--- config.mk ---
export PLATFORM = asap7
export DESIGN_NAME = control_sequencer
export DESIGN_NICKNAME = d
export VERILOG_FILES = /design/src/rtl/control_sequencer.sv
export SDC_FILE = /design/constraint.sdc
export NUM_CORES = 1
export LEC_CHECK = 0
export BUFFER_PORTS_ARGS = -buffer_cell BUFx2_ASAP7_75t_R
export CAP_MARGIN = 20
export CORE_MARGIN = 1
export CORE_UTILIZATION = 30
export CORNER = BC
export CTS_CLUSTER_DIAMETER = 5
export DETAILED_ROUTE_END_ITERATION = 8
export GPL_TIMING_DRIVEN = 0
export SYNTH_ARGS = -nofsm -noshare
export SYNTH_HDL_FRONTEND = slang
export SYNTH_HIERARCHICAL = 1
export SYNTH_MINIMUM_KEEP_SIZE = 0
export SYNTH_SLANG_ARGS = --single-unit
--- constraint.sdc ---
# times in ps, capacitances in fF
create_clock -name i_clk -period 250 [get_ports i_clk]
set_input_delay 62.5 -clock i_clk [delete_from_list [all_inputs] [get_ports i_clk]]
set_output_delay 62.5 -clock i_clk [all_outputs]
set_load 3 [all_outputs]
--- src/rtl/control_sequencer.sv ---
// Byte-serial control sequencer: fetches 1- or 2-byte instructions and issues one
// cycle of registered datapath control strobes per retired instruction.
module control_sequencer (
    input  logic        i_clk,
    input  logic        i_nReset,
    input  logic [7:0]  i_instrData,
    input  logic        i_instrValid,
    output logic        o_instrReady,
    input  logic        i_aluFlagN,
    input  logic        i_aluFlagZ,
    output logic        o_ctrlAluOE,
    output logic        o_ctrlAluSub,
    output logic        o_ctrlAluShiftLeft,
    output logic        o_ctrlRegWr0,
    output logic        o_ctrlRegWr1,
    output logic        o_ctrlRegBusSel,
    output logic        o_ctrlRegBusEn,
    output logic        o_ctrlAluSel,
    output logic [1:0]  o_ctrlAluOp,
    output logic [7:0]  o_busOverride,
    output logic        o_busOverrideEn,
    output logic        o_branchTaken,
    output logic        o_illegal,
    output logic [15:0] o_instrCount
);

    typedef enum logic [1:0] {
        FETCH  = 2'd0,
        DECODE = 2'd1,
        IMM    = 2'd2,
        EXEC   = 2'd3
    } state_t;

    localparam logic [2:0] OP_NOP = 3'b000;
    localparam logic [2:0] OP_LDI = 3'b001;
    localparam logic [2:0] OP_ALU = 3'b010;
    localparam logic [2:0] OP_MOV = 3'b011;
    localparam logic [2:0] OP_BR  = 3'b100;

    state_t      state_r;
    state_t      stateNext_s;
    logic [7:0]  instrReg_r;
    logic [2:0]  opcode_s;
    logic        flagN_r;
    logic        flagZ_r;
    logic [15:0] instrCount_r;

    logic        aluOE_s,    aluOE_r;
    logic        aluSub_s,   aluSub_r;
    logic        aluShl_s,   aluShl_r;
    logic        regWr0_s,   regWr0_r;
    logic        regWr1_s,   regWr1_r;
    logic        busSel_s,   busSel_r;
    logic        busEn_s,    busEn_r;
    logic        aluSel_s,   aluSel_r;
    logic [1:0]  aluOp_s,    aluOp_r;
    logic [7:0]  override_s, override_r;
    logic        ovrEn_s,    ovrEn_r;
    logic        branch_s,   branch_r;
    logic        illegal_s,  illegal_r;

    // Branch condition evaluated against the flags captured by the last ALU op.
    function automatic logic branchCond(input logic [1:0] cond, input logic flagN, input logic flagZ);
        logic taken;
        case (cond)
            2'b00:   taken = flagZ;
            2'b01:   taken = flagN;
            2'b10:   taken = ~flagZ;
            2'b11:   taken = 1'b1;
            default: taken = 1'b0;
        endcase
        return taken;
    endfunction

    assign opcode_s = instrReg_r[7:5];

    // Ready is a pure state decode, gated by reset so it is low while reset is held.
    assign o_instrReady = i_nReset & ((state_r == FETCH) | (state_r == IMM));

    // State register.
    always_ff @(posedge i_clk) begin
        if (!i_nReset) begin
            state_r <= FETCH;
        end else begin
            state_r <= stateNext_s;
        end
    end

    // Next-state decode.
    always_comb begin
        stateNext_s = state_r;
        case (state_r)
            FETCH: begin
                if (i_instrValid) begin
                    stateNext_s = DECODE;
                end else begin
                    stateNext_s = FETCH;
                end
            end
            DECODE: begin
                case (opcode_s)
                    OP_LDI:  stateNext_s = IMM;
                    OP_NOP:  stateNext_s = EXEC;
                    OP_ALU:  stateNext_s = EXEC;
                    OP_MOV:  stateNext_s = EXEC;
                    OP_BR:   stateNext_s = EXEC;
                    default: stateNext_s = FETCH;
                endcase
            end
            IMM: begin
                if (i_instrValid) begin
                    stateNext_s = EXEC;
                end else begin
                    stateNext_s = IMM;
                end
            end
            EXEC:    stateNext_s = FETCH;
            default: stateNext_s = FETCH;
        endcase
    end

    // Output decode: computes the strobes for the coming cycle so they can be registered.
    always_comb begin
        aluOE_s    = 1'b0;
        aluSub_s   = 1'b0;
        aluShl_s   = 1'b0;
        regWr0_s   = 1'b0;
        regWr1_s   = 1'b0;
        busSel_s   = 1'b0;
        busEn_s    = 1'b0;
        aluSel_s   = 1'b0;
        aluOp_s    = 2'b00;
        override_s = 8'h00;
        ovrEn_s    = 1'b0;
        branch_s   = 1'b0;
        illegal_s  = 1'b0;
        case (state_r)
            DECODE: begin
                case (opcode_s)
                    OP_ALU: begin
                        aluOE_s  = 1'b1;
                        aluOp_s  = instrReg_r[4:3];
                        aluSub_s = instrReg_r[2];
                        aluShl_s = instrReg_r[0];
                        aluSel_s = 1'b0;
                        regWr0_s = ~instrReg_r[1];
                        regWr1_s = instrReg_r[1];
                    end
                    OP_MOV: begin
                        busEn_s  = 1'b1;
                        busSel_s = instrReg_r[0];
                        regWr0_s = instrReg_r[0];
                        regWr1_s = ~instrReg_r[0];
                    end
                    OP_BR: begin
                        branch_s = branchCond(instrReg_r[1:0], flagN_r, flagZ_r);
                    end
                    OP_NOP: begin
                        illegal_s = 1'b0;
                    end
                    OP_LDI: begin
                        illegal_s = 1'b0;
                    end
                    default: begin
                        illegal_s = 1'b1;
                    end
                endcase
            end
            IMM: begin
                // The immediate goes straight into the override register as it is accepted.
                if (i_instrValid) begin
                    override_s = i_instrData;
                    ovrEn_s    = 1'b1;
                    regWr0_s   = ~instrReg_r[0];
                    regWr1_s   = instrReg_r[0];
                end else begin
                    ovrEn_s    = 1'b0;
                end
            end
            default: begin
                ovrEn_s = 1'b0;
            end
        endcase
    end

    // Registered control, pulse and override outputs.
    always_ff @(posedge i_clk) begin
        if (!i_nReset) begin
            aluOE_r    <= 1'b0;
            aluSub_r   <= 1'b0;
            aluShl_r   <= 1'b0;
            regWr0_r   <= 1'b0;
            regWr1_r   <= 1'b0;
            busSel_r   <= 1'b0;
            busEn_r    <= 1'b0;
            aluSel_r   <= 1'b0;
            aluOp_r    <= 2'b00;
            override_r <= 8'h00;
            ovrEn_r    <= 1'b0;
            branch_r   <= 1'b0;
            illegal_r  <= 1'b0;
        end else begin
            aluOE_r    <= aluOE_s;
            aluSub_r   <= aluSub_s;
            aluShl_r   <= aluShl_s;
            regWr0_r   <= regWr0_s;
            regWr1_r   <= regWr1_s;
            busSel_r   <= busSel_s;
            busEn_r    <= busEn_s;
            aluSel_r   <= aluSel_s;
            aluOp_r    <= aluOp_s;
            override_r <= override_s;
            ovrEn_r    <= ovrEn_s;
            branch_r   <= branch_s;
            illegal_r  <= illegal_s;
        end
    end

    // Instruction register, captured ALU flags and retired-instruction counter.
    always_ff @(posedge i_clk) begin
        if (!i_nReset) begin
            instrReg_r   <= 8'h00;
            flagN_r      <= 1'b0;
            flagZ_r      <= 1'b0;
            instrCount_r <= 16'h0000;
        end else begin
            if ((state_r == FETCH) && i_instrValid) begin
                instrReg_r <= i_instrData;
            end
            if (state_r == EXEC) begin
                instrCount_r <= instrCount_r + 16'd1;
                if (opcode_s == OP_ALU) begin
                    flagN_r <= i_aluFlagN;
                    flagZ_r <= i_aluFlagZ;
                end
            end
        end
    end

    assign o_ctrlAluOE        = aluOE_r;
    assign o_ctrlAluSub       = aluSub_r;
    assign o_ctrlAluShiftLeft = aluShl_r;
    assign o_ctrlRegWr0       = regWr0_r;
    assign o_ctrlRegWr1       = regWr1_r;
    assign o_ctrlRegBusSel    = busSel_r;
    assign o_ctrlRegBusEn     = busEn_r;
    assign o_ctrlAluSel       = aluSel_r;
    assign o_ctrlAluOp        = aluOp_r;
    assign o_busOverride      = override_r;
    assign o_busOverrideEn    = ovrEn_r;
    assign o_branchTaken      = branch_r;
    assign o_illegal          = illegal_r;
    assign o_instrCount       = instrCount_r;

    control_sequencer_checker u_checker (
        .i_clk    (i_clk),
        .i_nReset (i_nReset),
        .state    (state_r),
        .regWr0   (regWr0_r),
        .regWr1   (regWr1_r),
        .ctrlAny  (aluOE_r | aluSub_r | aluShl_r | regWr0_r | regWr1_r | busSel_r | busEn_r |
                   aluSel_r | (|aluOp_r) | ovrEn_r | branch_r),
        .illegal  (illegal_r)
    );

endmodule

// Structural invariants of the sequencer outputs.
module control_sequencer_checker (
    input logic       i_clk,
    input logic       i_nReset,
    input logic [1:0] state,
    input logic       regWr0,
    input logic       regWr1,
    input logic       ctrlAny,
    input logic       illegal
);

    // Never write both registers at once.
    assert property (@(posedge i_clk) disable iff (!i_nReset) !(regWr0 && regWr1))
        else $error("both register write strobes active");

    // Datapath strobes only appear in the execute state.
    assert property (@(posedge i_clk) disable iff (!i_nReset) (state != 2'd3) |-> !ctrlAny)
        else $error("control strobe outside execute");

    // Illegal-opcode indication is a single-cycle pulse.
    assert property (@(posedge i_clk) disable iff (!i_nReset) illegal |=> !illegal)
        else $error("illegal pulse longer than one cycle");

endmodule

* Yosys cells after proc, flatten, opt, wreduce, memory -nomap -nowiden
Index checks and enable logic that the tools add are counted.
** Cells by class
- Add/sub/neg operators :: 1
- Multipliers :: 0
- Divide/modulo/power cells :: 0
- Magnitude comparators :: 0
- Equality and inequality tests :: 10
- Shifts and indexed selects :: 0
- Multiplexer cells :: 15
- Bitwise operators :: 5
- Reductions and logical operators :: 13
** Operators by type and width (count)
- adder 16 x 1 -> 16 bit (second input constant) :: 1
- AND reduction 3 bit :: 4
- equality test 2 bit (second input constant) :: 4
- two-way mux 1 bit :: 8
- case mux 1 bit (2 select lines) :: 4
- case mux 2 bit (4 select lines) :: 1
- equality test 3 x 2 -> 1 bit (second input constant) :: 2
- AND reduction 2 bit :: 3
- OR reduction 5 bit :: 1
- equality test 2 x 1 -> 1 bit (second input constant) :: 2
- logical NOT 2 bit :: 2
- case mux 1 bit (4 select lines) :: 1
- case mux 2 bit (2 select lines) :: 1
- OR reduction 4 bit :: 1
- equality test 3 x 1 -> 1 bit (second input constant) :: 1
- equality test 3 bit (second input constant) :: 1
- logical NOT 3 bit :: 1
- inverter 1 bit :: 3
- AND 1 bit :: 1
- logical AND 1 bit :: 1
- bitwise OR 1 bit :: 1
** Word-level totals
- Flip-flop bits (word level) :: 48
- Latch bits :: 0
- Bits in writable memories :: 0
- Memory bits (read-only) :: 0
- Input port bits :: 13
- Output and inout bits :: 38
- Logic and storage cells :: 61
- Memories :: 0

* Logic depth before layout (Yosys ltp)
Gate-level depths: netlist (run 1).
- Word-level depth :: 4
- Depth in mapped cells :: 6
- Mapped depth without buffers :: 4

* Least setup slack after synthesis (run 1)
No wires, ideal clock.
- Kind :: input to output
- From :: input port i_nReset
- To :: output port o_instrReady
- Data arrival time :: 125.9 ps
- Data required time :: 187.5 ps
- Path slack :: 61.6 ps
- Stages :: 3
- Buffers on the path :: 2
- Cell sequence :: BUFx2 -> BUFx2 -> AND2x2
** On the way
- Longest elaborated chain between the ends :: 1
** RTL lines
- start: declaration :: RTL line 5 : input logic i_nReset,
- AND 1 bit :: RTL line 78 : assign o_instrReady = i_nReset & ((state_r == FETCH) | (state_r == IMM));
- end: declaration :: RTL line 8 : output logic o_instrReady,
No other way between the ends.

* Worst setup path in the final report (run 1)
Ends and elaborated chain as after synthesis.

==> results of run 1 <==
## routing by layer
metal / wire, um / GRT usage (%) / up-vias
M1: - / - / 802
M2: 201 / 9.67 / 908
M3: 215 / 8.45 / 98
M4: 39 / 2.16 / 36
M5: 32 / 2.17 / 0
M6: 0 / 0 / 0
M7: 0 / 0 / -
## worst max-delay path: cells and delay by family
| family | cells | cell delay [ps] |
|---|---|---|
| AND/OR/NAND/NOR | 1 | 19 |
| buffers and inverters | 4 | 85 |
## cells in the final DEF, fill, tap and decap left out, types with 3 or more instances in the layout
| master | count |
|---|---|
| OA21x2 | 4 |
| DFFHQNx1 | 48 |
| BUFx2 | 61 |
| OR3x1 | 6 |
| AND3x1 | 15 |
| INVx1 | 44 |
| NOR2x1 | 5 |
| AO21x1 | 10 |
| AND2x2 | 20 |
| OR4x1 | 5 |
| NAND2x1 | 15 |
| OA211x2 | 10 |
| AND5x1 | 3 |
| OR5x1 | 4 |
## sequential cells by signal, indices dropped and copies added (netlist names), 2 cells and up
name / count
instrReg_r: 8
o_busOverride: 8
o_ctrlAluOp: 2
o_instrCount: 16
state_r: 2
## power by group
group	switching, mW	total (mW)	internal [mW]
Combinational	0.0499	0.0985	0.0485
Clock	0.0922	0.200	0.108
Sequential	0.0124	0.324	0.311
## path summary, 6_finish.rpt
path / end / startpoint / cells after the start
max reg2reg: o_instrCount[7] / state_r[0] / 6
max: o_instrReady / i_nReset / 5
min: o_busOverride[0] / i_instrData[0] / 2
min reg2reg: o_ctrlAluOp[1] / instrReg_r[4] / 1
## kinds of logic after synthesis
group           synth area share (%)
compound gates                  10.9
xor+xnor                        2.34
buf+inv                         9.70
flops                           49.8
other cells                    0.156
simple gates                    27.1
## final cells by class
class	instances	area [sq um]
tap	70	2.04
sequential	48	14.0
multi-input combinational	114	11.3
inverter	44	1.92
tie	1	0.0437
fill	479	56.1
clock buffer	7	1.04
timing repair buffer	49	3.57
buffer	9	0.802
## per-stage QoR
stage | cell area (sq um) | hold slack [ps] | utilization [%]
after floorplan | 28.1 | 37.5 | -
after global placement | 33.7 | 38.3 | 37.1
after detailed placement | 33.7 | 38.5 | 37.1
after CTS | 34.7 | 30.1 | 38.3
after global routing | 34.7 | 27.9 | 38.3
final | 34.7 | 32.0 | 38.3
==> results.sh, run 1 <==
export IMPL_drtIter0Drc=44
export IMPL_fin_crit_sh_pct=92.9
export IMPL_via_count=1844
export IMPL_rsz0062_at_grt="false"
export IMPL_synthCells=216
export IMPL_die_width_um=11.7
export IMPL_rows=35
export IMPL_synth_top_area_share_pct=49.8
export IMPL_dpl_worst_slack_ps=17.2
export IMPL_num_io_pins=51
export IMPL_slew_headroom_pct=87.5
export IMPL_synth_main_ff_cell="DFFHQNx1"
export IMPL_cts_sinks=48
export IMPL_start_kind="input port"
export IMPL_syn_to_final_growth_pct=23.7
export IMPL_cts_root_buffer="BUFx2"
export IMPL_placedCellCount=335
export IMPL_synth_nets=229
export IMPL_wl_per_cell_um=1.43
export IMPL_crit_chain="BUFx2 -> BUFx2 -> BUFx2 -> AND2x2 -> BUFx2"
export IMPL_drc=0
export IMPL_finalPower_uw=622
export IMPL_coreArea_sq_um=90.8
export IMPL_ys_warn_count=32
export IMPL_hold_path_class="input port to flop"
export IMPL_grt_pass1_vias=1832
export IMPL_finalClockSkew_ps=4.21
export IMPL_status="finished, final reports clean"
export IMPL_cts_setup_buffers=0
export IMPL_cts_tree="done"
export IMPL_fin_crit_ps=232
export IMPL_clk_pin_slew_worst_paths_ps=32
export IMPL_irDropWorstVdd_mv=3.53
export IMPL_syn_avg_cell_area_sq_um=0.130
export IMPL_tightest_slew_ps=40.1
export IMPL_place_congestion=0.570
export IMPL_yosysMostFrequentCell="DFFHQNx1"
export IMPL_dp_hpwl_um=383
export IMPL_maxCapViolCount=0
export IMPL_grt_pass1_wl_um=800
export IMPL_r2r_slack_ps=60
export IMPL_dr_pass1_iters=3
export IMPL_synthTopCellsByArea="DFFHQNx1 (50%), INVx1 (6.9%), AND2x2 (6.2%), AND3x1 (4.7%), NAND2x1 (4.7%)"
export IMPL_dieArea_sq_um=136
export IMPL_grt_overflow=0
export IMPL_synth_top_cells_by_count="DFFHQNx1 (48), INVx1 (44), AND2x2 (20)"
export IMPL_grt_max_degree=15
export IMPL_crit_type="input port to output port"
export IMPL_p_leak_nw=21.4
export IMPL_arrival_ps=170
export IMPL_critical_path_max_stage_delay_ps=27
export IMPL_cts_max_level=2
export IMPL_viasPerCell=5.39
export IMPL_worstPathMaxFanout=10
export IMPL_wirelength_um=489
export IMPL_cts_path_max_buffers=2
export IMPL_synth_area_sq_um=28.1
export IMPL_slew_violations=0
export IMPL_initial_utilization_pct=30.9
export IMPL_slowest_stage="BUFx2"
export IMPL_port_buffers=49
export IMPL_final_cells=342
export IMPL_ant_nets=0
export IMPL_worstSetupEndpointType="output port"
export IMPL_ys_async_sr_fraction_pct=0
export IMPL_clk_latency_ps=41
export IMPL_crit_required_ps=188
export IMPL_die_y_um=11.7
export IMPL_cts_buffers=5
export IMPL_cts_hold_buf=0
export IMPL_seq_area_frac_synth_pct=49.8
export IMPL_drive_gt1_share_pct=39.3
export IMPL_p_per_area_mw_per_mm2=17900
export IMPL_synth_distinct_cells=29
export IMPL_setup_viol=0
export IMPL_fin_ws_ps=17.8
export IMPL_crit_path_frequent_cell="BUFx2"
export IMPL_nets=285
export IMPL_grt_util_all_layers_pct=4.56
export IMPL_diodes=0
export IMPL_hold_viol=0
export IMPL_synth_seq_cells=48
export IMPL_fmax_mhz=4310
export IMPL_cts_resized=0
export IMPL_tns_ps=0
export IMPL_yosys_area_top_type="DFFHQNx1"
No activity file was read; power rests on OpenSTA's default activity.
==> run 2, diff against run 1 <==
--- a/config.mk
+++ b/config.mk
@@ -13,6 +13,7 @@
 export CTS_CLUSTER_DIAMETER = 5
 export DETAILED_ROUTE_END_ITERATION = 8
 export GPL_TIMING_DRIVEN = 0
+export SETUP_SLACK_MARGIN = 50.0
 export SYNTH_ARGS = -nofsm -noshare
 export SYNTH_HDL_FRONTEND = slang
 export SYNTH_HIERARCHICAL = 1
==> results.sh, run 2 (synthesis results as in run 1) <==
export IMPL_start_kind="input port"
export IMPL_crit_type="input port to output port"
export IMPL_ant_nets=0
export IMPL_cts_tree="done"
export IMPL_p_int_uw=470
export IMPL_wl_per_cell_um=1.45
export IMPL_dr_pass1_iters=2
export IMPL_p_sw_uw=156
export IMPL_cts_hold_buf=0
export IMPL_cts_buffers=5
export IMPL_final_cell_mix="BUFx2 (57), DFFHQNx1 (47), INVx1 (44), AND2x2 (20)"
export IMPL_crit_family="buffers and inverters"
export IMPL_slew_violations=0
export IMPL_via_count=1874
export IMPL_p_leak_nw=21.9
export IMPL_grt_pass1_vias=1836
export IMPL_largest_reg_flops=16
export IMPL_slew_headroom_pct=87.5
export IMPL_die_y_um=11.7
export IMPL_slowest_stage="AND2x2"
export IMPL_cts_path_max_buffers=2
export IMPL_power_frac_clock_pct=32.0
export IMPL_die_width_um=11.7
export IMPL_tightest_slew_ps=40.1
export IMPL_sw_frac_of_total_pct=24.9
export IMPL_status="finished, final reports clean"
export IMPL_hold_path_class="input port to flop"
export IMPL_maxCapViolCount=0
export IMPL_r2r_start="state_r[0]"
export IMPL_crit_required_ps=188
export IMPL_cts_sinks=48
export IMPL_port_buffers=49
export IMPL_diodes=0
export IMPL_fin_crit_sh_pct=78.9
export IMPL_rr_endpoint="o_instrCount[7]"
export IMPL_grt_max_degree=15
export IMPL_finalPower_uw=626
export IMPL_rows=35
export IMPL_p_comb_share_pct=16.3
export IMPL_viasPerCell=5.46
export IMPL_rsz0062_at_grt="false"
export IMPL_worstSetupEndpointType="output port"
export IMPL_worstSetupStartpoint="i_nReset"
export IMPL_cts_max_level=2
export IMPL_critical_path_max_stage_delay_ps=15
export IMPL_fmax_mhz=5070
export IMPL_worstSetupEndpoint="o_instrReady"
export IMPL_hold_viol=0
export IMPL_worstSetupPathDepth=5
export IMPL_initial_utilization_pct=30.9
export IMPL_clk_latency_ps=41
export IMPL_r2r_slack_ps=58
export IMPL_wirelength_um=496
export IMPL_drive_gt1_share_pct=39.9
export IMPL_finalClockSkew_ps=3.98
export IMPL_hold_depth=2
export IMPL_grt_util_all_layers_pct=4.57
export IMPL_nets=286
export IMPL_crit_chain="BUFx4f -> BUFx6f -> BUFx12f -> AND2x2 -> BUFx3"
export IMPL_p_per_area_mw_per_mm2=17800
export IMPL_grt_pass1_wl_um=804
export IMPL_drc=0
export IMPL_p_seq_share_pct=51.7
export IMPL_dp_hpwl_um=383
export IMPL_layout_commonest_cell="BUFx2"
export IMPL_grt_overflow=0
export IMPL_cts_root_buffer="BUFx2"
export IMPL_fin_crit_ps=197
export IMPL_num_io_pins=51
export IMPL_syn_to_final_growth_pct=25.2
export IMPL_reg2reg_depth=6
export IMPL_coreArea_sq_um=90.8
export IMPL_crit_buf_inv=4
export IMPL_place_congestion=0.570
export IMPL_arrival_ps=135
export IMPL_setup_viol=0
export IMPL_dieArea_sq_um=136
export IMPL_clk_pin_slew_worst_paths_ps=32
export IMPL_drtIter0Drc=39
export IMPL_worstPathMaxFanout=10
export IMPL_irDropWorstVdd_mv=3.57
export IMPL_tns_ps=0
[run 2: cell types whose count changed in the layout (fill, tap and decap cells not counted)]
cell / change
BUFx6f: +1
DFFHQNx2: +1
BUFx2: -4
BUFx3: +2
DFFHQNx1: -1
BUFx12f: +1
BUFx4f: +1
[run 2: what timing repair did]
action / 4_1_cts / 5_1_grt
endpoints found under the hold margin: 0 / 0
pin swaps: 0 / 0
endpoints found under the setup margin: 1 / 2
setup buffers: 1 / 0
gates resized for setup: 9 / 2
[run 2: power groups by stage]
| stage | Clock, mW | Combinational [mW] | Sequential, mW |
|---|---|---|---|
| 4_1_cts | 0.205 | 0.102 | 0.324 |
| 6_report | 0.201 | 0.102 | 0.324 |
| 5_1_grt | 0.213 | 0.106 | 0.325 |
| 3_3_place_gp | 0 | 0.0985 | 0.335 |
| 3_5_place_dp | 0 | 0.0989 | 0.335 |
| 2_1_floorplan | 0 | 0.0812 | 0.334 |
[run 2: metal layers]
metal | wire length [um] | vias up | global-route usage (%)
M7 | 0 | - | 0
M6 | 0 | 0 | 0
M5 | 32 | 0 | 2.17
M4 | 39 | 36 | 2.16
M3 | 220 | 89 | 8.52
M2 | 204 | 945 | 9.67
M1 | - | 804 | -
[run 2: per-stage QoR]
stage / cells / cell area (sq um) / utilization [%] / setup slack, ps / hold slack [ps]
5_1_grt: 343 / 35.2 / 38.7 / 50.3 / 27.9
2_1_floorplan: 216 / 28.1 / - / 61.6 / 37.5
3_5_place_dp: 335 / 33.7 / 37.1 / 17.2 / 38.5
4_1_cts: 343 / 35.1 / 38.7 / 51.3 / 30.1
3_3_place_gp: 335 / 33.7 / 37.1 / 16.3 / 38.3
6_report: 343 / 35.2 / 38.7 / 52.7 / 31.6
[run 2: area by class of cell]
type                            count  area (sq um)
Buffer                              9          1.06
Clock buffer                        7          1.04
Fill cell                         480          55.7
Inverter                           44          1.92
Multi-Input combinational cell    114          11.3
Sequential cell                    48          14.0
Tap cell                           70          2.04
Tie cell                            1        0.0437
Timing Repair Buffer               50          3.72
[run 2: how the worst min path moves through the flow]
stage                         startpoint          endpoint  slack (ps)
after floorplan            instrReg_r[3]    o_ctrlAluOp[0]          37
final                     i_instrData[3]  o_busOverride[3]          32
after global routing      i_instrData[2]  o_busOverride[2]          28
after CTS                 i_instrData[2]  o_busOverride[2]          30
after detailed placement   instrReg_r[3]    o_ctrlAluOp[0]          38
after global placement     instrReg_r[2]      o_ctrlAluSub          38
[run 2: worst reg2reg max path: stages (launching register included)]
cell and delay (ps):
DFFHQNx1 41, BUFx6f 17, OR5x1 37, BUFx6f 20, OR5x1 39, NAND2x1 10
AND3x2 21
==> run 3, diff against run 2 <==
--- a/config.mk
+++ b/config.mk
@@ -5,6 +5,7 @@
 export SDC_FILE = /design/constraint.sdc
 export NUM_CORES = 1
 export LEC_CHECK = 0
+export ABC_AREA = 1
 export BUFFER_PORTS_ARGS = -buffer_cell BUFx2_ASAP7_75t_R
 export CAP_MARGIN = 20
 export CORE_MARGIN = 1
==> constraint.sdc (replaced) <==
# times in ps, capacitances in fF
create_clock -name i_clk -period 210 [get_ports i_clk]
set_input_delay 52.5 -clock i_clk [delete_from_list [all_inputs] [get_ports i_clk]]
set_output_delay 52.5 -clock i_clk [all_outputs]
set_load 3 [all_outputs]
==> results.sh, run 3 <==
export IMPL_largest_reg_flops=16
export IMPL_use_m2_pct=10.5
export IMPL_cts_max_level=2
export IMPL_grt_util_all_layers_pct=4.83
export IMPL_wl_per_cell_um=1.38
export IMPL_initial_utilization_pct=31.1
export IMPL_hold_path_class="input port to flop"
export IMPL_critical_path_max_stage_delay_ps=48
export IMPL_ys_async_sr_fraction_pct=0
export IMPL_setup_viol=0
export IMPL_dp_hpwl_um=413
export IMPL_yosysMostFrequentCell="INVx1"
export IMPL_clk_latency_ps=40
export IMPL_viasPerCell=5.17
export IMPL_synth_area_sq_um=30.0
export IMPL_rsz0062_at_grt="true"
export IMPL_fin_crit_sh_pct=81.4
export IMPL_hold_viol=0
export IMPL_placedCellCount=357
export IMPL_worstPathMaxFanout=2
export IMPL_cts_root_buffer="BUFx2"
export IMPL_slew_headroom_pct=87.0
export IMPL_synth_seq_cells=48
export IMPL_grtUsagem3_pct=8.91
export IMPL_ys_warn_count=32
export IMPL_synthCells=237
export IMPL_cts_path_max_buffers=2
export IMPL_tns_ps=0
export IMPL_seq_area_frac_synth_pct=46.7
export IMPL_arrival_ps=118
export IMPL_cts_tree="done"
export IMPL_fin_crit_ps=171
export IMPL_p_per_area_mw_per_mm2=15500
export IMPL_rows=36
export IMPL_maxCapViolCount=0
export IMPL_die_width_um=12.0
export IMPL_start_kind="flop"
export IMPL_tightest_slew_ps=41.5
export IMPL_synth_main_ff_cell="DFFHQNx1"
export IMPL_place_congestion=0.519
export IMPL_worstSetupEndpointType="output port"
export IMPL_grt_overflow=0
export IMPL_r2r_slack_ps=41
export IMPL_diodes=0
export IMPL_nets=339
export IMPL_synth_top_area_share_pct=46.7
export IMPL_busiest_layer="M2"
export IMPL_fmax_mhz=5850
export IMPL_port_buffers=48
export IMPL_yosys_area_top_type="DFFHQNx1"
export IMPL_clk_pin_slew_worst_paths_ps=30
export IMPL_synth_top_cells_by_count="INVx1 (55), DFFHQNx1 (48), AND3x1 (18)"
export IMPL_irDropWorstVdd_mv=3.35
export IMPL_final_cells=397
export IMPL_drive_gt1_share_pct=47.4
export IMPL_syn_to_final_growth_pct=34.1
export IMPL_dieArea_sq_um=144
export IMPL_coreArea_sq_um=96.6
export IMPL_ant_nets=0
export IMPL_synthTopCellsByArea="DFFHQNx1 (47%), INVx1 (8.0%), AND3x1 (5.3%), AND2x2 (5.0%), NOR2x1 (4.4%)"
export IMPL_crit_required_ps=158
export IMPL_p_leak_nw=28.2
export IMPL_finalClockSkew_ps=3.69
export IMPL_grt_pass1_wl_um=914
export IMPL_die_y_um=12.0
export IMPL_crit_chain="AND2x4 -> BUFx6f"
export IMPL_cts_buffers=5
export IMPL_syn_avg_cell_area_sq_um=0.127
export IMPL_drc=0
export IMPL_via_count=2052
export IMPL_drtIter0Drc=27
export IMPL_num_io_pins=51
export IMPL_synth_nets=250
export IMPL_slew_violations=0
export IMPL_cts_hold_buf=0
export IMPL_cts_sinks=48
export IMPL_status="finished, final reports clean"
export IMPL_wirelength_um=549
export IMPL_grt_pass1_vias=2016
export IMPL_crit_type="flop to output port"
export IMPL_dr_pass1_iters=4
export IMPL_synth_distinct_cells=28
export IMPL_grt_max_degree=14
export IMPL_layout_commonest_cell="BUFx3"
export IMPL_m4_usage_pct=1.71
export IMPL_final_cell_mix="BUFx3 (48), INVx1 (47), DFFHQNx1 (45), BUFx2 (40), AND3x1 (17)"
export IMPL_slowest_stage="DFFHQNx2"
[run 3: repair_timing]
| item | 4_1_cts | 5_1_grt |
|---|---|---|
| pin swaps | 6 | 5 |
| setup buffers | 29 | 5 |
| hold endpoints to repair | 0 | 0 |
| endpoints found under the setup margin | 30 | 41 |
| resized for setup | 38 | 10 |
[run 3: worst paths after layout]
| kind | cells past startpoint | from | endpoint |
|---|---|---|---|
| worst max register to register | 7 | o_instrCount[2] | o_instrCount[10] |
| worst min-delay path | 2 | i_instrData[6] | o_busOverride[6] |
| worst min register to register | 2 | instrReg_r[2] | o_ctrlAluSub |
| worst max-delay path | 2 | state_r[0] | o_instrReady |
[run 3: where the power goes]
part           internal (mW)  total, mW  switching (mW)  leakage [nW]
Clock                 0.0386      0.140           0.101         0.261
Combinational         0.0508      0.112          0.0607          19.9
Sequential             0.364      0.372         0.00813          8.01
Total                  0.454      0.624           0.170          28.2
[run 3: through the flow]
stage                     instance area [sq um]  setup slack [ps]  utilization, %  hold WS (ps)  power, mW
after floorplan                            30.0              39.7               -          35.1      0.469
after global placement                     35.6              30.3            36.9          35.9      0.488
after detailed placement                   35.6              29.8            36.9          36.1      0.488
after CTS                                  39.5              37.4            40.9          20.5      0.628
after global routing                       40.2              32.5            41.6          18.5      0.644
final                                      40.2              39.0            41.6          22.1      0.624
[run 3: metal layers]
metal,wire [um],part of all wire (%)
M3,249,45
M4,31,5.6
M2,231,42
M6,0,0
M7,0,0
M5,37,6.7
[run 3: cells by family (layout without fill, tap and decap cells)]
group	after synthesis	count (layout)	share of synthesized area [%]
flops	48	48	46.7
buf+inv	67	155	11.5
simple gates	85	85	28.5
other cells	1	1	0.146
compound gates	36	36	13.2
[run 3: layout make-up]
class,instances,area (sq um)
fill,507,56.4
sequential,48,14.0
multi-input combinational,121,12.6
timing repair buffer,82,7.38
inverter,56,2.67
tap,72,2.10
buffer,11,0.904
clock buffer,6,0.437
tie,1,0.0437
[run 3: worst max-delay path: cells and delay by family, from the launching register on]
family	cells	cell delay, ps
AND/OR/NAND/NOR	1	17
flip-flops	1	48
buffers and inverters	1	12
